File: src/rtl/hazard_ctrl_if.sv
// Decode-stage hazard query bundle: D-stage operand/producer info in,
// stall and forwarding selects out.
interface hazard_ctrl_if;
   logic [4:0] A1_D;
   logic [4:0] A2_D;
   logic [4:0] A3_D;
   logic [2:0] Tuse1_D;
   logic [2:0] Tuse2_D;
   logic [2:0] Tnew_D;
   logic       md_start_D;
   logic       md_div_D;
   logic       md_use_D;
   logic       stall;
   logic [1:0] fwd_rs_D;
   logic [1:0] fwd_rt_D;
   logic [1:0] fwd_rs_E;
   logic [1:0] fwd_rt_E;
   logic       fwd_rt_M;
   logic       md_busy;

   modport master (
      output A1_D, A2_D, A3_D, Tuse1_D, Tuse2_D, Tnew_D,
      output md_start_D, md_div_D, md_use_D,
      input  stall, fwd_rs_D, fwd_rt_D, fwd_rs_E, fwd_rt_E, fwd_rt_M, md_busy
   );

   modport slave (
      input  A1_D, A2_D, A3_D, Tuse1_D, Tuse2_D, Tnew_D,
      input  md_start_D, md_div_D, md_use_D,
      output stall, fwd_rs_D, fwd_rt_D, fwd_rs_E, fwd_rt_E, fwd_rt_M, md_busy
   );
endinterface

File: src/rtl/hazard_ctrl.sv
// Pipeline hazard unit: tracks E/M/W producers and the HI/LO busy counter,
// producing stall and bypass selects with no added latency.
module hazard_ctrl (
   input  logic          clk,
   input  logic          reset,
   hazard_ctrl_if.slave  hif
);

   localparam logic [3:0] MD_DIV_CYC  = 4'd10;
   localparam logic [3:0] MD_MULT_CYC = 4'd5;

   logic [4:0] e_a1_q, e_a1_d, e_a2_q, e_a2_d, e_a3_q, e_a3_d;
   logic [2:0] e_t_q, e_t_d;
   logic [4:0] m_a2_q, m_a2_d, m_a3_q, m_a3_d;
   logic [2:0] m_t_q, m_t_d;
   logic [4:0] w_a3_q, w_a3_d;
   logic [3:0] md_cnt_q, md_cnt_d;

   function automatic logic [2:0] sat_dec(input logic [2:0] t);
      return (t == 3'd0) ? 3'd0 : t - 3'd1;
   endfunction

   // A zero source register can never match, which also keeps A3=0 producers inert.
   function automatic logic src_stall(input logic [4:0] a, input logic [2:0] tuse,
                                      input logic [4:0] ea3, input logic [2:0] et,
                                      input logic [4:0] ma3, input logic [2:0] mt);
      return (a != '0) && (((a == ea3) && (et > tuse)) || ((a == ma3) && (mt > tuse)));
   endfunction

   function automatic logic [1:0] fwd_sel(input logic [4:0] a,
                                          input logic [4:0] n_a3, input logic n_rdy,
                                          input logic [4:0] f_a3, input logic f_rdy);
      if ((a != '0) && (a == n_a3) && n_rdy) return 2'd1;
      if ((a != '0) && (a == f_a3) && f_rdy) return 2'd2;
      return 2'd0;
   endfunction

   always_comb begin
      hif.md_busy  = (md_cnt_q != '0);
      hif.stall    = src_stall(hif.A1_D, hif.Tuse1_D, e_a3_q, e_t_q, m_a3_q, m_t_q)
                   | src_stall(hif.A2_D, hif.Tuse2_D, e_a3_q, e_t_q, m_a3_q, m_t_q)
                   | (hif.md_use_D & hif.md_busy);
      hif.fwd_rs_D = fwd_sel(hif.A1_D, e_a3_q, e_t_q == '0, m_a3_q, m_t_q == '0);
      hif.fwd_rt_D = fwd_sel(hif.A2_D, e_a3_q, e_t_q == '0, m_a3_q, m_t_q == '0);
      hif.fwd_rs_E = fwd_sel(e_a1_q, m_a3_q, m_t_q == '0, w_a3_q, 1'b1);
      hif.fwd_rt_E = fwd_sel(e_a2_q, m_a3_q, m_t_q == '0, w_a3_q, 1'b1);
      hif.fwd_rt_M = (m_a2_q != '0) && (m_a2_q == w_a3_q);
   end

   always_comb begin
      e_a1_d   = '0;
      e_a2_d   = '0;
      e_a3_d   = '0;
      e_t_d    = '0;
      m_a2_d   = '0;
      m_a3_d   = '0;
      m_t_d    = '0;
      w_a3_d   = '0;
      md_cnt_d = '0;
      if (reset) begin
         if (!hif.stall) begin
            e_a1_d = hif.A1_D;
            e_a2_d = hif.A2_D;
            e_a3_d = hif.A3_D;
            e_t_d  = sat_dec(hif.Tnew_D);
         end
         m_a2_d = e_a2_q;
         m_a3_d = e_a3_q;
         m_t_d  = sat_dec(e_t_q);
         w_a3_d = m_a3_q;
         // A start only takes effect when the instruction actually leaves D.
         if (!hif.stall && hif.md_start_D)
            md_cnt_d = hif.md_div_D ? MD_DIV_CYC : MD_MULT_CYC;
         else if (md_cnt_q != '0)
            md_cnt_d = md_cnt_q - 4'd1;
      end
   end

   always_ff @(posedge clk) begin
      e_a1_q   <= e_a1_d;
      e_a2_q   <= e_a2_d;
      e_a3_q   <= e_a3_d;
      e_t_q    <= e_t_d;
      m_a2_q   <= m_a2_d;
      m_a3_q   <= m_a3_d;
      m_t_q    <= m_t_d;
      w_a3_q   <= w_a3_d;
      md_cnt_q <= md_cnt_d;
   end

endmodule
File: src/flat_wrapper.sv
// flat-port wrapper written by rule: the top's interface ports become plain ports
module hazard_ctrl_flat 
  (clk, reset, hif_A1_D, hif_A2_D, hif_A3_D, hif_Tuse1_D, hif_Tuse2_D, hif_Tnew_D, hif_md_start_D, hif_md_div_D, hif_md_use_D, hif_stall, hif_fwd_rs_D, hif_fwd_rt_D, hif_fwd_rs_E, hif_fwd_rt_E, hif_fwd_rt_M, hif_md_busy);
  hazard_ctrl_if hif_i ();
  input  logic clk;
  input  logic reset;
  input wire logic [$bits(hif_i.A1_D)-1:0] hif_A1_D;
  input wire logic [$bits(hif_i.A2_D)-1:0] hif_A2_D;
  input wire logic [$bits(hif_i.A3_D)-1:0] hif_A3_D;
  input wire logic [$bits(hif_i.Tuse1_D)-1:0] hif_Tuse1_D;
  input wire logic [$bits(hif_i.Tuse2_D)-1:0] hif_Tuse2_D;
  input wire logic [$bits(hif_i.Tnew_D)-1:0] hif_Tnew_D;
  input wire logic [$bits(hif_i.md_start_D)-1:0] hif_md_start_D;
  input wire logic [$bits(hif_i.md_div_D)-1:0] hif_md_div_D;
  input wire logic [$bits(hif_i.md_use_D)-1:0] hif_md_use_D;
  output wire logic [$bits(hif_i.stall)-1:0] hif_stall;
  output wire logic [$bits(hif_i.fwd_rs_D)-1:0] hif_fwd_rs_D;
  output wire logic [$bits(hif_i.fwd_rt_D)-1:0] hif_fwd_rt_D;
  output wire logic [$bits(hif_i.fwd_rs_E)-1:0] hif_fwd_rs_E;
  output wire logic [$bits(hif_i.fwd_rt_E)-1:0] hif_fwd_rt_E;
  output wire logic [$bits(hif_i.fwd_rt_M)-1:0] hif_fwd_rt_M;
  output wire logic [$bits(hif_i.md_busy)-1:0] hif_md_busy;
  assign hif_i.A1_D = hif_A1_D;
  assign hif_i.A2_D = hif_A2_D;
  assign hif_i.A3_D = hif_A3_D;
  assign hif_i.Tuse1_D = hif_Tuse1_D;
  assign hif_i.Tuse2_D = hif_Tuse2_D;
  assign hif_i.Tnew_D = hif_Tnew_D;
  assign hif_i.md_start_D = hif_md_start_D;
  assign hif_i.md_div_D = hif_md_div_D;
  assign hif_i.md_use_D = hif_md_use_D;
  assign hif_stall = hif_i.stall;
  assign hif_fwd_rs_D = hif_i.fwd_rs_D;
  assign hif_fwd_rt_D = hif_i.fwd_rt_D;
  assign hif_fwd_rs_E = hif_i.fwd_rs_E;
  assign hif_fwd_rt_E = hif_i.fwd_rt_E;
  assign hif_fwd_rt_M = hif_i.fwd_rt_M;
  assign hif_md_busy = hif_i.md_busy;
  hazard_ctrl u_core (.clk(clk), .reset(reset), .hif(hif_i));
endmodule
File: config.mk
export PLATFORM = asap7
export DESIGN_NAME = hazard_ctrl_flat
export DESIGN_NICKNAME = d
export VERILOG_FILES = /design/src/rtl/hazard_ctrl_if.sv /design/src/rtl/hazard_ctrl.sv /design/src/flat_wrapper.sv
export SDC_FILE = /design/constraint.sdc
export NUM_CORES = 1
export LEC_CHECK = 0
export BUFFER_PORTS_ARGS = -buffer_cell BUFx2_ASAP7_75t_R
export CORE_MARGIN = 1
export CORE_UTILIZATION = 50
export CORNER = WC
export DETAILED_ROUTE_END_ITERATION = 6
export PLACE_DENSITY = 0.7
export SLEW_MARGIN = 10
export SYNTH_ARGS = -nofsm -noshare
export SYNTH_HDL_FRONTEND = slang
export SYNTH_SLANG_ARGS = --single-unit
export TNS_END_PERCENT = 5
File: constraint.sdc
# times in ps, capacitances in fF
create_clock -name clk -period 856 [get_ports clk]
set_clock_uncertainty 5 [all_clocks]
set_input_delay 85.6 -clock clk [delete_from_list [all_inputs] [get_ports clk]]
set_output_delay 85.6 -clock clk [all_outputs]
set_load 2 [all_outputs]
File: asap7_excerpts/config.mk
# Excerpt of asap7/config.mk
# A value set with ?= is a default, which the design's own settings replace.
export DONT_USE_CELLS          = *x1p*_ASAP7* *xp*_ASAP7*
export DONT_USE_CELLS          += SDF* ICG*
export PLACE_DENSITY ?= 0.60
export MIN_ROUTING_LAYER       ?= M2
export MIN_CLK_ROUTING_LAYER   ?= M4
export MAX_ROUTING_LAYER       ?= M7
File: asap7_excerpts/tech.lef
# Excerpt of asap7/lef/asap7_tech_1x_201209.lef
LAYER M2
  TYPE ROUTING ;
  DIRECTION HORIZONTAL ;
  WIDTH 0.018 ;
  PITCH 0.045 0.036 ;
END M2
LAYER M3
  TYPE ROUTING ;
  DIRECTION VERTICAL ;
  PITCH 0.036 ;
  WIDTH 0.018 ;
END M3
LAYER M4
  TYPE ROUTING ;
  DIRECTION HORIZONTAL ;
  PITCH 0.048 ;
  WIDTH 0.024 ;
END M4
LAYER M5
  TYPE ROUTING ;
  DIRECTION VERTICAL ;
  PITCH 0.048 ;
  WIDTH 0.024 ;
END M5
LAYER M6
  TYPE ROUTING ;
  DIRECTION HORIZONTAL ;
  PITCH 0.064 ;
  WIDTH 0.032 ;
END M6
LAYER M7
  TYPE ROUTING ;
  DIRECTION VERTICAL ;
  PITCH 0.064 ;
  WIDTH 0.032 ;
  TYPE ROUTING ;
  DIRECTION VERTICAL ;
END M7
# Excerpt of asap7/lef/asap7sc7p5t_28_R_1x_220121a.lef
SITE asap7sc7p5t
  CLASS CORE ;
  SIZE 0.054 BY 0.270 ;
END asap7sc7p5t
File: asap7_excerpts/setRC.tcl
# Excerpt of asap7/setRC.tcl
# kohm/um and fF/um, for estimates until the routed wires are extracted.
set_layer_rc -layer M2 -resistance 4.62311E-02 -capacitance 1.84542E-01
set_layer_rc -layer M3 -resistance 3.63251E-02 -capacitance 1.53955E-01
set_layer_rc -layer M4 -resistance 2.03083E-02 -capacitance 1.89434E-01
set_layer_rc -layer M5 -resistance 1.93005E-02 -capacitance 1.71593E-01
set_layer_rc -layer M6 -resistance 1.18619E-02 -capacitance 1.76146E-01
set_layer_rc -layer M7 -resistance 1.25311E-02 -capacitance 1.47030E-01
set_wire_rc -signal -resistance 3.23151E-02 -capacitance 1.73323E-01
set_wire_rc -clock -resistance 5.13971E-02 -capacitance 1.44549E-01
File: asap7_excerpts/cells.lib
/* An excerpt, not the whole library; the values are those that the flow read. Cells: for some kinds
   of gate, the type with the most instances after synthesis of the first run. Some cells of the
   worst setup path after synthesis of the first run are included. Delay tables are given for some
   arcs of that path. The other tables are samples, cut to their first index points. Units and
   nominal conditions, the same in each file, are given once. Everything else is left out. */
/* asap7/lib/NLDM/asap7sc7p5t_SEQ_RVT_SS_nldm_220123.lib */
library (asap7sc7p5t_SEQ_RVT_SS_nldm_220123) {
  delay_model : table_lookup;
  capacitive_load_unit (1,ff);
  leakage_power_unit : "1pW";
  time_unit : "1ps";
  voltage_unit : "1V";
  nom_temperature : 100;
  nom_voltage : 0.63;
  operating_conditions (PVT_0P63V_100C) {
    process : 1;
    temperature : 100;
    voltage : 0.63;
  }
  power_lut_template (passive_power_template_7x1) {
    variable_1 : input_transition_time;
  }
  cell (DFFHQNx1_ASAP7_75t_R) {
    area : 0.2916;
    leakage_power () {
      value : 3148.24;
    }
    pin (QN) {
      direction : output;
      function : "IQN";
      max_capacitance : 46.08;
    }
    pin (CLK) {
      direction : input;
      capacitance : 0.446638;
      internal_power () {
        when : "(!D * !QN)";
        fall_power (passive_power_template_7x1) {
          index_1 ("5, 10");
          values ( \
            "0.451302, 0.449199" \
          );
        }
      }
    }
    pin (D) {
      direction : input;
      capacitance : 0.524726;
    }
    ff (IQN,IQNN) {
      clocked_on : "CLK";
      next_state : "!D";
    }
  }
}
/* asap7/lib/NLDM/asap7sc7p5t_SIMPLE_RVT_SS_nldm_211120.lib.gz */
library (asap7sc7p5t_SIMPLE_RVT_SS_nldm_211120) {
  lu_table_template (delay_template_7x7_x1) {
    variable_1 : input_net_transition;
    variable_2 : total_output_net_capacitance;
  }
  cell (AND4x2_ASAP7_75t_R) {
    area : 0.11664;
    pin (Y) {
      direction : output;
      function : "(A * B * C * D)";
      max_capacitance : 92.16;
      timing () {
        related_pin : "B";
        timing_sense : positive_unate;
        timing_type : combinational;
        cell_fall (delay_template_7x7_x1) {
          index_1 ("5, 10, 20, 40, 80, 160, 320");
          index_2 ("1.44, 2.88, 5.76, 11.52, 23.04, 46.08, 92.16");
          values ( \
            "25.3433, 29.7989, 37.4871, 51.8117, 79.865, 135.734, 247.253", \
            "27.1755, 31.6253, 39.3154, 53.653, 81.7083, 137.578, 249.094", \
            "30.8959, 35.3208, 43.0195, 57.4001, 85.4699, 141.292, 252.807", \
            "37.7258, 42.1994, 49.9245, 64.2409, 92.3014, 148.173, 259.7", \
            "48.1252, 52.8982, 60.8229, 75.3101, 103.393, 159.231, 270.776", \
            "61.2255, 66.5275, 74.9327, 89.562, 117.743, 173.591, 285.09", \
            "77.0037, 82.9892, 92.1575, 107.334, 135.518, 191.357, 302.974" \
          );
        }
      }
    }
    pin (A) {
      direction : input;
      capacitance : 0.551918;
    }
    pin (B) {
      direction : input;
      capacitance : 0.510145;
    }
    pin (C) {
      direction : input;
      capacitance : 0.506516;
    }
    pin (D) {
      direction : input;
      capacitance : 0.524189;
    }
  }
  cell (NOR2x1_ASAP7_75t_R) {
    area : 0.08748;
    leakage_power () {
      value : 1352.53;
    }
    pin (Y) {
      direction : output;
      function : "(!A * !B)";
      max_capacitance : 46.08;
    }
    pin (A) {
      direction : input;
      capacitance : 0.940205;
    }
    pin (B) {
      direction : input;
      capacitance : 0.955654;
    }
  }
  cell (OR4x1_ASAP7_75t_R) {
    area : 0.10206;
    pin (Y) {
      direction : output;
      function : "(A) + (B) + (C) + (D)";
      max_capacitance : 46.08;
      timing () {
        related_pin : "A";
        timing_sense : positive_unate;
        timing_type : combinational;
        cell_fall (delay_template_7x7_x1) {
          index_1 ("5, 10, 20, 40, 80, 160, 320");
          index_2 ("0.72, 1.44, 2.88, 5.76, 11.52, 23.04, 46.08");
          values ( \
            "50.1902, 56.5222, 66.5801, 83.3008, 112.865, 169.198, 280.721", \
            "50.6596, 56.9817, 67.0799, 83.7848, 113.391, 169.679, 281.2", \
            "52.3696, 58.6737, 68.78, 85.5284, 115.071, 171.416, 282.938", \
            "57.2389, 63.5329, 73.6193, 90.342, 119.919, 176.262, 287.793", \
            "67.2633, 73.7112, 83.9587, 100.724, 130.36, 186.675, 298.191", \
            "81.4114, 87.9599, 98.5347, 115.88, 146.335, 202.887, 314.39", \
            "102.339, 109.308, 120.295, 138.114, 168.306, 225.757, 337.953" \
          );
        }
      }
    }
    pin (A) {
      direction : input;
      capacitance : 0.553988;
    }
    pin (B) {
      direction : input;
      capacitance : 0.50988;
    }
    pin (C) {
      direction : input;
      capacitance : 0.505853;
    }
    pin (D) {
      direction : input;
      capacitance : 0.524946;
    }
  }
  cell (XNOR2x2_ASAP7_75t_R) {
    area : 0.16038;
    leakage_power () {
      value : 3279.96;
    }
    pin (Y) {
      direction : output;
      function : "(A * B) + (!A * !B)";
      max_capacitance : 92.16;
    }
    pin (A) {
      direction : input;
      capacitance : 0.902191;
    }
    pin (B) {
      direction : input;
      capacitance : 0.858791;
    }
  }
}
; ---- Word-level counts from Yosys, hierarchy flattened
; Cells that the tools add are included.
[word_totals]
reg_bits = 40
out_inout_bits = 11
word_cells = 97
[op_classes]
add_sub_neg = 3
magnitude_cmp = 4
n_eq_ne = 9
muxes = 31
n_bitwise = 4
n_reduce_logical = 37
[ops]
columns = operator, count
row1 = $eq 5x5->1, 9
row2 = $mux 2, 16
row3 = $reduce_bool 5->1, 5
row4 = $logic_and 1x1->1, 22
row5 = $gt 3x3->1, 4
row6 = $mux 1, 12
row7 = $mux 4, 3
row8 = $logic_not 3->1, 3
row9 = $sub 3x1->3 const B, 2
row10 = $reduce_bool 4->1, 1
row11 = $reduce_or 2->1, 2
row12 = $sub 4x1->4 const B, 1
row13 = $reduce_or 3->1, 1
row14 = $logic_or 1x1->1, 2
row15 = $or 1x1->1, 2
row16 = $and 1x1->1, 1
row17 = $logic_not 1->1, 1
row18 = $not 1->1, 1

; ---- Logic depth before layout (Yosys ltp)
; Gate-level depths: netlist of the first run.
[logic_depth]
word_depth = 9
mapped_depth = 8
depth_no_buf = 6

; ---- Worst setup path before layout of the first run
; Ideal clock, no wire load.
[synth_path]
path_kind = reg-to-reg
startpoint = register u_core.m_a3_q[0]
endpoint = register u_core.e_t_q[2]
arrival_ps = 443.9
slack_ps = 398.9
path_stages_with_launch = 8
synth_period_minus_slack_ps = 457.1
path_cell_list = DFFHQNx1 XNOR2x1 OR3x1 OR4x1 OA211x2 AND4x2 OA211x2 BUFx3
[synth_via]
elab_chain_len = 7
elab_cells_between_ends = 11
cone_classes = eq/ne: 2 / bitwise: 2 / reduce/logical: 7
[synth_rtl]
columns = item, line
row1 = start: declaration, hazard_ctrl.sv:14  ; logic [4:0] m_a2_q, m_a2_d, m_a3_q, m_a3_d;
row2 = start signal: assignment, hazard_ctrl.sv:85  ; m_a3_q <= m_a3_d;
row3 = $eq 5x5->1, hazard_ctrl.sv:27  ; return (a != '0) && (((a == ea3) && (et > tuse)) || ((a == ma3) && (mt > tuse)));
row4 = $logic_and 1x1->1, hazard_ctrl.sv:27
row5 = $logic_or 1x1->1, hazard_ctrl.sv:27
row6 = $logic_and 1x1->1, hazard_ctrl.sv:27
row7 = $or 1x1->1 (*), hazard_ctrl.sv:41  ; | src_stall(hif.A2_D, hif.Tuse2_D, e_a3_q, e_t_q, m_a3_q, m_t_q)
row8 = $or 1x1->1 (*), hazard_ctrl.sv:42  ; | (hif.md_use_D & hif.md_busy);
row9 = $reduce_or 3->1 (no line) (*), -
row10 = end signal: assignment, hazard_ctrl.sv:83  ; e_t_q <= e_t_d;
row11 = end: declaration, hazard_ctrl.sv:13  ; logic [2:0] e_t_q, e_t_d;
; Mark *: on every way between the ends. The rest lies on a longest branch, timed or not.
; A chain may end at the register's enable or synchronous reset.

; ---- Worst setup path after layout of the first run
[layout_path]
startpoint = register u_core.m_a3_q[0]
endpoint = output hif_stall
[layout_via]
elab_chain_len = 6
elab_cells_between_ends = 10
cone_classes = eq/ne: 2 / bitwise: 2 / reduce/logical: 6
[layout_rtl]
columns = item, line
row1 = $eq 5x5->1, hazard_ctrl.sv:27
row2 = $logic_and 1x1->1, hazard_ctrl.sv:27
row3 = $logic_or 1x1->1, hazard_ctrl.sv:27
row4 = $logic_and 1x1->1, hazard_ctrl.sv:27
row5 = $or 1x1->1 (*), hazard_ctrl.sv:41
row6 = $or 1x1->1 (*), hazard_ctrl.sv:42
row7 = end: declaration, flat_wrapper.sv:16  ; output wire logic [$bits(hif_i.stall)-1:0] hif_stall;
; Marks and branches as above.

; ---- Cells and area after synthesis of the first run, for the excerpt's cell types
[synth_cells_by_type]
columns = lib_cell, count, total_area_um2
row1 = DFFHQNx1, 40, 11.664
row2 = XNOR2x2, 23, 3.689
row3 = NOR2x1, 17, 1.487
row4 = OR4x1, 6, 0.612
row5 = AND4x2, 1, 0.117
row6 = other types (27), 133, 14.784
row7 = all cells, 220, 32.353

; ---- Slew, load and delay along the worst setup path after synthesis of the first run
; Ideal clock, no wire load.
[synth_launch]
path_kind = reg-to-reg
launch_clock_arrival_ps = 0.0
[synth_path_arcs]
columns = lib_cell, pins, edges, in_slew_ps, output_load_fF, arc_delay_ps, out_arrival_ps
row1 = DFFHQNx1, CLK->QN, rise->fall, 0.0, 4.98, 102.4, 102.4
row2 = XNOR2x1, A->Y, fall->fall, 74.5, 0.51, 43.8, 146.2
row3 = OR3x1, B->Y, fall->fall, 23.2, 1.06, 48.9, 195.1
row4 = OR4x1, A->Y, fall->fall, 22.3, 0.37, 49.9, 245.0
row5 = OA211x2, C->Y, fall->fall, 18.7, 2.94, 66.3, 311.3
row6 = AND4x2, B->Y, fall->fall, 32.2, 4.74, 44.5, 355.7
row7 = OA211x2, C->Y, fall->fall, 29.8, 0.59, 60.2, 415.9
row8 = BUFx3, A->Y, fall->fall, 20.1, 0.52, 28.0, 443.9
[synth_capture]
arrival_ps = 443.9
t_required_ps = 842.8
slack_ps = 398.9

==> results of run 1 <==
critical path: stages, from the launching register on:
cell and delay, ps:
DFFHQNx1 130, XNOR2x1 47, OR3x1 53, OR4x1 52
OA211x2 68, AND3x1 30, INVx1 12, BUFx2 30
path summary, 6_finish.rpt:
kind                                from  slack [ps]                     endpoint  cells past startpoint
max          u_core.m_a3_q[0]$_SDFF_PN0_         259                    hif_stall                      7
min                          hif_A3_D[3]          19  u_core.e_a3_q[3]$_SDFF_PP0_                      2
max reg2reg  u_core.m_a3_q[0]$_SDFF_PN0_         342   u_core.e_t_q[2]$_SDFF_PP0_                      6
min reg2reg  u_core.e_a3_q[4]$_SDFF_PP0_          88  u_core.m_a3_q[4]$_SDFF_PN0_                      1
kinds of logic after synthesis:
logic type | after synthesis
compound gates | 20
xor+xnor | 45
fa+ha+maj | 2
buf+inv | 22
flops | 40
simple gates | 91
power by group through the flow:
stage / logic, µW / clock network [µW] / registers (µW)
6_report: 33.0 / 22.0 / 53.1
5_1_grt: 34.7 / 23.8 / 53.5
4_1_cts: 33.2 / 22.6 / 53.1
3_5_place_dp: 33.2 / 0 / 55.0
3_3_place_gp: 32.9 / 0 / 54.9
2_1_floorplan: 27.6 / 0 / 54.0
flip-flops by register name (all words and copies together), names as in the netlist:
register         count
u_core.m_a2_q        5
u_core.e_t_q         3
u_core.w_a3_q        5
u_core.e_a3_q        5
u_core.e_a1_q        5
u_core.md_cnt_q      4
u_core.e_a2_q        5
u_core.m_t_q         3
u_core.m_a3_q        5
layer usage:
layer  vias to the layer above  track usage [%]  share of wire (%)
M1                         818                -                  -
M2                        1010             14.3                 39
M3                          72             14.7                 51
M4                          29             2.65                5.9
M5                           0             2.51                4.3
M6                           0                0                  0
M7                           -                0                  0
per-stage QoR:
stage | power, µW | util, %
2_1_floorplan | 81.6 | -
3_3_place_gp | 87.8 | 58.0
3_5_place_dp | 88.1 | 58.0
4_1_cts | 109 | 59.1
5_1_grt | 112 | 59.1
6_report | 108 | 59.1
placed cells by master (no fill, tap or decap), drive strengths merged:
| cell | netlist | routed |
|---|---|---|
| OA31 | 1 | 1 |
| NOR2 | 17 | 17 |
| AO21 | 6 | 6 |
| AND4 | 13 | 13 |
| AND5 | 3 | 3 |
| OR3 | 3 | 3 |
| BUF | 7 | 46 |
| OR5 | 2 | 2 |
| OA211 | 3 | 3 |
| AOI21 | 1 | 1 |
| MAJ | 2 | 2 |
| DFFHQN | 40 | 40 |
| OR2 | 1 | 1 |
| OAI21 | 1 | 1 |
| AND3 | 11 | 11 |
| AOI211 | 1 | 1 |
| INV | 15 | 17 |
| NAND2 | 6 | 6 |
| OR4 | 6 | 6 |
| XNOR2 | 26 | 26 |
| OA22 | 5 | 5 |
| OA21 | 2 | 2 |
| XOR2 | 19 | 19 |
| NOR3 | 2 | 2 |
| NAND3 | 4 | 4 |
| AND2 | 23 | 23 |
area by class of cell:
| cell class | instances | area, µm² | area share [%] |
|---|---|---|---|
| clock inverters | 2 | 0.175 | 0.473 |
| well taps | 58 | 1.69 | 4.58 |
| multi-input cells | 158 | 19.4 | 52.4 |
| inverters | 15 | 0.656 | 1.78 |
| repair buffers | 40 | 2.92 | 7.89 |
| flip-flops and latches | 40 | 11.7 | 31.6 |
| clock buffers | 6 | 0.481 | 1.30 |
cells in the mapped netlist:
cell / instances
OR3x1: 3
AND4x2: 1
AOI21x1: 1
XNOR2x2: 23
AO21x1: 6
NOR2x1: 17
AND2x2: 13
BUFx4f: 1
OA31x2: 1
MAJx2: 2
OR2x2: 1
AND2x4: 10
DFFHQNx1: 40
NOR3x1: 2
BUFx3: 2
AND5x1: 3
BUFx2: 3
AND4x1: 12
OA211x2: 3
OR4x1: 6
AND3x1: 11
BUFx6f: 1
NAND3x1: 4
OA22x2: 5
OAI21x1: 1
INVx1: 15
OA21x2: 2
AOI211x1: 1
XNOR2x1: 3
NAND2x1: 6
OR5x1: 2
XOR2x2: 19
==> results.py, run 1 <==
metrics = {
    "sta": {
        "rsz0062_at_grt": "false",
        "post-route-min-period_ps": 597,
        "setup_viol": 0,
        "tightest_slew_ps": 143,
        "whs_ps": 18.7,
        "relSlewSlack_pct": 55.3,
        "fmax_ghz": 1.68,
        "fin_crit_sh_pct": 69.7,
        "setup_ws_ps": 259,
        "finalHoldViolations": 0,
        "finalSetupTns_ps": 0,
        "drv_slew": 0,
    },
    "finish": {
        "design_area_um2": 37.0,
        "fillers": 346,
        "final-instance-count-excl-fill": 319,
        "num-nets-final": 289,
        "area_delta_synth_final_pct": 14.2,
        "num_antenna_cells": 0,
        "drive_gt1_share_pct": 49.0,
    },
    "synthesis": {
        "synth_seq_cells": 40,
        "synthXorXnorAreaFrac_pct": 22.4,
        "ys_warn_count": 1,
        "syn_area_um2": 32.4,
        "synth_top_cell_by_area": "DFFHQNx1",
        "synth_compound_area_share_pct": 7.53,
        "ys_seq_area_share_pct": 36.1,
        "yosys.area.top_type_share_pct": 36.1,
        "synthAdderAreaFrac_pct": 0.811,
        "synthSimpleGateAreaFrac_pct": 29.1,
        "synth_fp_nets": 249,
        "ys_top_cells_by_area": "DFFHQNx1, XNOR2x2, XOR2x2, NOR2x1, AND2x4",
        "avgSynthCellArea_um2": 0.147,
        "netlist-cell-type-count": 32,
        "synth_comb_area_leader": "simple AND/OR/NAND/NOR gates",
        "synthCells": 220,
    },
    "power": {
        "power_leakage_uw": 0.418,
        "pwr-share-clk_pct": 20.4,
        "power.internal_uw": 75.7,
        "comb_power_share_pct": 30.5,
        "switching_share_pct": 29.6,
        "p_sw_uw": 32.0,
        "powerDensity_mw_per_mm2": 2920,
        "ir_drop_v": 0.000856,
        "seqPwrFrac_pct": 49.1,
    },
    "worst_setup_path": {
        "crit_required_ps": 765,
        "arrival_ps": 506,
        "worst-setup-path-type": "register to output port",
        "startpoint_type": "register",
        "crit_path_end_kind": "output port",
        "worstPathMaxFanout": 5,
    },
    "global_routing": {
        "grt_pass1_wl_um": 888,
        "grt_pass1_vias": 2002,
        "track_usage_pct": 7.03,
        "grt_start_max_net_pins": 19,
        "grt_overflow_total": 0,
    },
    "place": {
        "dpl_worst_slack_ps": 327,
        "dpl.hpwl_um": 433,
        "place_area_um2": 36.3,
        "place_inst": 311,
        "portBuffers": 39,
        "gp_congestion": 0.547,
    },
    "min_path": {
        "hold_path_class": "input pin to register",
    },
    "floorplan": {
        "die_h_um": 10.0,
        "start_util_pct": 51.7,
        "num_rows": 29,
        "dieWidth_um": 10.0,
        "core_area_um2": 62.6,
        "io_pins": 40,
        "dieArea_um2": 101,
    },
    "clocking": {
        "cts_buffers": 5,
        "cts_tree": "built",
        "ctsHoldBuffers": 0,
        "clockBufferDepth": 2,
        "root_buffer": "BUFx2",
        "cts_num_sinks": 40,
        "htree_levels": 2,
        "clkLatencyLatePin_ps": 81,
        "path_clk_slew_ps": 60,
        "postCtsSetupRepairBufs": 0,
        "post_cts_resized": 0,
    },
    "routing": {
        "drt_iter0_drc": 32,
        "dr_wl_m3_um": 272,
        "vias_per_cell": 6.05,
        "dr_total_vias": 1929,
        "wl_per_cell_um": 1.69,
        "dr_wl_m4_um": 32,
        "ant_nets": 0,
        "wl_m2_um": 210,
        "drt_first_pass_iters": 2,
        "drc": 0,
        "wl_um": 538,
    },
    "flow_run": {
        "maxCapViolCount": 0,
    },
    "outcome": {
        "status": "finished clean",
    },
}
(Power assumes the default switching activity.)
==> run 2, diff against run 1 <==
==> constraint.sdc (replaced) <==
# times in ps, capacitances in fF
create_clock -name clk -period 625 [get_ports clk]
set_clock_uncertainty 5 [all_clocks]
set_input_delay 62.5 -clock clk [delete_from_list [all_inputs] [get_ports clk]]
set_output_delay 62.5 -clock clk [all_outputs]
set_load 2 [all_outputs]
==> run 2 against run 1 <==
Against the previous run: register-to-register slack got worse by 230 ps; non-clock buffer count grew 5; critical path depth unchanged; clock power grew 150%; sequential power rose by 37%; largest cell class unchanged.
==> results.py, run 2 (synthesized netlist as in run 1, its figures left out) <==
metrics = {
    "finish": {
        "multiInputGateArea_um2": 19.4,
        "design_area_um2": 38.0,
        "area_delta_synth_final_pct": 17.5,
        "num-nets-final": 294,
        "final-instance-count-excl-fill": 324,
        "layout_commonest_cell": "BUFx2",
        "final_cell_mix": "BUFx2, DFFHQNx1, XNOR2x2, XOR2x2, NOR2x1",
        "num_antenna_cells": 0,
        "fillers": 338,
        "drive_gt1_share_pct": 50.0,
        "seq_area_um2": 11.7,
    },
    "routing": {
        "drt_first_pass_iters": 3,
        "dr_wl_m3_um": 273,
        "vias_per_cell": 6.22,
        "wl_um": 533,
        "drt_iter0_drc": 23,
        "dr_wl_m4_um": 36,
        "wl_m2_um": 200,
        "ant_nets": 0,
        "dr_total_vias": 2014,
        "wl_per_cell_um": 1.65,
        "drc": 0,
    },
    "sta": {
        "setup_ws_ps": 54.9,
        "setup_viol": 0,
        "fmax_ghz": 1.75,
        "relSlewSlack_pct": 55.2,
        "drv_slew": 0,
        "tightest_slew_ps": 143,
        "finalHoldViolations": 0,
        "post-route-min-period_ps": 570,
        "fin_crit_sh_pct": 91.2,
        "finalSetupTns_ps": 0,
        "rsz0062_at_grt": "false",
    },
    "global_routing": {
        "grt_use_m4_pct": 2.82,
        "grt_overflow_total": 0,
        "grt-busiest-layer": "M3",
        "globalRoutem2Util_pct": 13.1,
        "grt_start_max_net_pins": 19,
        "grt_pass1_vias": 1976,
        "track_usage_pct": 6.81,
        "grt_pass1_wl_um": 858,
        "use_m3_pct": 14.6,
    },
    "clocking": {
        "path_clk_slew_ps": 63,
        "cts_buffers": 5,
        "cts_num_sinks": 40,
        "post_cts_resized": 0,
        "htree_levels": 2,
        "clkLatencyLatePin_ps": 82,
        "clockBufferDepth": 2,
        "cts_tree": "built",
        "root_buffer": "BUFx2",
    },
    "power": {
        "power_leakage_uw": 0.440,
        "powerDensity_mw_per_mm2": 4530,
        "ir_drop_v": 0.00184,
        "power_uw": 172,
    },
    "place": {
        "gp_congestion": 0.542,
        "portBuffers": 39,
        "dpl_worst_slack_ps": 124,
        "dpl.hpwl_um": 423,
        "place_area_um2": 36.3,
        "place_inst": 311,
    },
    "worst_setup_path": {
        "crit_path_end_kind": "output port",
        "path_buf_inv": 2,
        "crit_chain": "XNOR2x1, OR3x1, OR4x1, OA211x2, AND3x1, INVx1, BUFx2",
        "critPathTopFamily": "simple AND/OR/NAND/NOR gates",
        "arrival_ps": 503,
        "crit_required_ps": 558,
        "worstPathMaxFanout": 5,
        "slowest_stage": "DFFHQNx1",
        "slowest_delay_ps": 129,
        "r2r_setup_slack_ps": 116,
        "startpoint_type": "register",
        "worst-setup-path-type": "register to output port",
    },
    "outcome": {
        "status": "finished clean",
    },
    "floorplan": {
        "num_rows": 29,
        "start_util_pct": 51.7,
        "io_pins": 40,
        "core_area_um2": 62.6,
        "die_h_um": 10.0,
        "dieWidth_um": 10.0,
        "dieArea_um2": 101,
    },
    "flow_run": {
        "maxCapViolCount": 0,
    },
    "min_path": {
        "hold_path_class": "input pin to register",
    },
}
run 2: final timing paths:
| kind | from | endpoint | cells after the start |
|---|---|---|---|
| min reg2reg | u_core.e_a3_q[2]$_SDFF_PP0_ | u_core.m_a3_q[2]$_SDFF_PN0_ | 1 |
| max | u_core.m_a3_q[0]$_SDFF_PN0_ | hif_stall | 7 |
| min | hif_A2_D[1] | u_core.e_a2_q[1]$_SDFF_PP0_ | 2 |
| max reg2reg | u_core.m_a3_q[0]$_SDFF_PN0_ | u_core.e_t_q[2]$_SDFF_PP0_ | 6 |
run 2: power by group:
group | switching [µW] | leakage (µW) | internal [µW]
Combinational | 17.6 | 0.305 | 27.7
Clock | 20.2 | 0.0264 | 33.7
Sequential | 6.35 | 0.108 | 66.1
run 2: cell type report:
class	instances	area share [%]
clock buffers	8	3.57
inverters	15	1.73
multi-input cells	158	51.0
flip-flops and latches	40	30.7
well taps	58	4.45
repair buffers	45	8.63
run 2: metrics by stage:
stage	utilization [%]	hold WS (ps)
2_1_floorplan	-	66.3
3_3_place_gp	58.0	90.6
3_5_place_dp	58.0	91.3
4_1_cts	60.8	6.28
5_1_grt	60.8	1.07
6_report	60.8	7.08
run 2: repair_timing:
action | in CTS | in global routing
setup buffers | 0 | 0
hold buffers | 5 | 0
hold endpoints to repair | 5 | 0
setup endpoints to repair | 0 | 0
run 2: routing by layer:
metal / vias up / part of all wire (%)
M7: - / 0
M4: 31 / 6.8
M1: 827 / -
M5: 0 / 4.3
M6: 0 / 0
M3: 89 / 51
M2: 1067 / 38
==> run 3, diff against run 2 <==
--- a/config.mk
+++ b/config.mk
@@ -10,7 +10,7 @@
 export CORE_UTILIZATION = 50
 export CORNER = WC
 export DETAILED_ROUTE_END_ITERATION = 6
-export PLACE_DENSITY = 0.7
+export PLACE_DENSITY = 0.75
 export SLEW_MARGIN = 10
 export SYNTH_ARGS = -nofsm -noshare
 export SYNTH_HDL_FRONTEND = slang
==> constraint.sdc (replaced) <==
# times in ps, capacitances in fF
create_clock -name clk -period 625 [get_ports clk]
set_clock_uncertainty 5 [all_clocks]
set_input_delay 31.25 -clock clk [delete_from_list [all_inputs] [get_ports clk]]
set_output_delay 31.25 -clock clk [all_outputs]
set_load 2 [all_outputs]
==> run 3 against run 2 <==
Against the previous run: cell count up 7.7%; first-iteration DRC count up 61%; routed wire length up 4.1%; clock power down 17%; die area unchanged; via count up 3.2%; final area up 4.1%; combinational power up 4.8%.
==> results.py, run 3 (synthesized netlist as in run 1, its figures left out) <==
metrics = {
    "worst_setup_path": {
        "worst-setup-path-type": "register to register",
        "cp_num_cells": 7,
        "cpMostUsedCell": "OA211x2",
        "ff2ff_path_depth": 7,
        "critPathTopFamily": "simple AND/OR/NAND/NOR gates",
        "timing.rr.start": "u_core.m_a3_q[0]$_SDFF_PN0_",
        "crit_chain": "XNOR2x1, OR3x1, OR4x1, OA211x2, AND4x2, OA211x2, BUFx2",
        "startpoint_type": "register",
        "slowest_delay_ps": 124,
        "worstPathMaxFanout": 18,
        "crit_required_ps": 704,
        "slowest_stage": "DFFHQNx1",
        "arrival_ps": 611,
        "crit_path_end_kind": "register",
        "path_buf_inv": 1,
        "cp-startpoint": "u_core.m_a3_q[0]$_SDFF_PN0_",
    },
    "outcome": {
        "status": "finished clean",
    },
    "place": {
        "gp_congestion": 0.513,
        "portBuffers": 39,
        "dpl.hpwl_um": 432,
        "place_area_um2": 36.3,
    },
    "clocking": {
        "post_cts_resized": 0,
        "postCtsSetupRepairBufs": 0,
        "path_clk_slew_ps": 59,
        "cts_num_sinks": 40,
        "clockBufferDepth": 2,
        "root_buffer": "BUFx2",
        "cts_buffers": 5,
        "cts_tree": "built",
        "clkLatencyLatePin_ps": 81,
        "ctsHoldBuffers": 27,
        "htree_levels": 2,
    },
    "floorplan": {
        "die_h_um": 10.0,
        "start_util_pct": 51.7,
        "io_pins": 40,
        "core_area_um2": 62.6,
        "dieWidth_um": 10.0,
        "num_rows": 29,
        "dieArea_um2": 101,
    },
    "global_routing": {
        "grt_pass1_vias": 2197,
        "grt_overflow_total": 0,
        "track_usage_pct": 7.24,
        "grt_start_max_net_pins": 19,
        "grt_pass1_wl_um": 929,
    },
    "routing": {
        "dr_wl_m4_um": 48,
        "dr_total_vias": 2078,
        "drt_first_pass_iters": 2,
        "vias_per_cell": 5.95,
        "drt_iter0_drc": 37,
        "wl_um": 555,
        "drc": 0,
        "ant_nets": 0,
        "wl_m2_um": 195,
        "wl_per_cell_um": 1.59,
        "dr_wl_m3_um": 290,
    },
    "sta": {
        "rsz0062_at_grt": "false",
        "finalHoldViolations": 0,
        "relSlewSlack_pct": 54.4,
        "tightest_slew_ps": 146,
        "finalSetupTns_ps": 0,
        "drv_slew": 0,
        "post-route-min-period_ps": 532,
        "setup_viol": 0,
        "fin_crit_sh_pct": 85.1,
        "fmax_ghz": 1.88,
    },
    "finish": {
        "final_cell_mix": "BUFx2, DFFHQNx1, XNOR2x2, XOR2x2, NOR2x1",
        "layout_commonest_cell": "BUFx2",
        "num-nets-final": 319,
        "post-route-util_pct": 63.2,
        "area_delta_synth_final_pct": 22.3,
        "drive_gt1_share_pct": 54.3,
        "num_antenna_cells": 0,
        "fillers": 290,
        "design_area_um2": 39.6,
    },
    "min_path": {
        "min_from": "hif_A2_D[3]",
        "min_path_cells": 3,
        "hold_path_class": "input pin to register",
    },
    "power": {
        "power_uw": 165,
        "powerDensity_mw_per_mm2": 4170,
        "ir_drop_v": 0.00110,
        "power_leakage_uw": 0.459,
    },
    "flow_run": {
        "maxCapViolCount": 0,
    },
}
==> run 3: worst paths after layout <==
path	endpoint	slack, ps
max	u_core.e_t_q[2]$_SDFF_PP0_	93
max reg2reg	u_core.e_t_q[2]$_SDFF_PP0_	93
min	u_core.e_a2_q[3]$_SDFF_PP0_	4
min reg2reg	u_core.m_a3_q[4]$_SDFF_PN0_	85
==> run 3: power breakdown <==
group	switching (µW)	internal, µW
logic	18.2	29.3
registers	6.33	66.1
clock network	19.9	24.8
==> run 3: metal layers <==
| metal | track usage [%] | part of all wire [%] | up-vias |
|---|---|---|---|
| M2 | 13.6 | 35 | 1066 |
| M5 | 2.04 | 3.8 | 0 |
| M1 | - | - | 878 |
| M4 | 2.82 | 8.6 | 30 |
| M6 | 0 | 0 | 0 |
| M7 | 0 | 0 | - |
| M3 | 16.4 | 52 | 104 |
==> run 3: per-stage QoR <==
stage | std cells | hold WS [ps] | setup slack, ps
after global routing | 349 | 0.00260 | 76.8
final | 349 | 3.72 | 93.3
after detailed placement | 311 | 63.0 | 131
after CTS | 346 | 1.48 | 92.4
after global placement | 311 | 62.7 | 136
after floorplan | 220 | 35.1 | 168
==> run 3: area by class of cell <==
class	count	area, µm²	share of cell area (%)
timing repair buffer	70	5.10	12.9
inverter	15	0.656	1.66
sequential	40	11.7	29.5
tap	58	1.69	4.27
clock buffer	7	1.01	2.54
multi-input combinational	158	19.4	49.0
clock inverter	1	0.0729	0.184
==> run 3: worst register-to-register path, delay by kind of cell, from the launching register on <==
family,cells,stage delay (ps)
AND/OR/NAND/NOR,3,171
XOR/XNOR,1,46
buffers and inverters,1,31
AO/OA/AOI/OAI,2,159
flip-flops,1,124
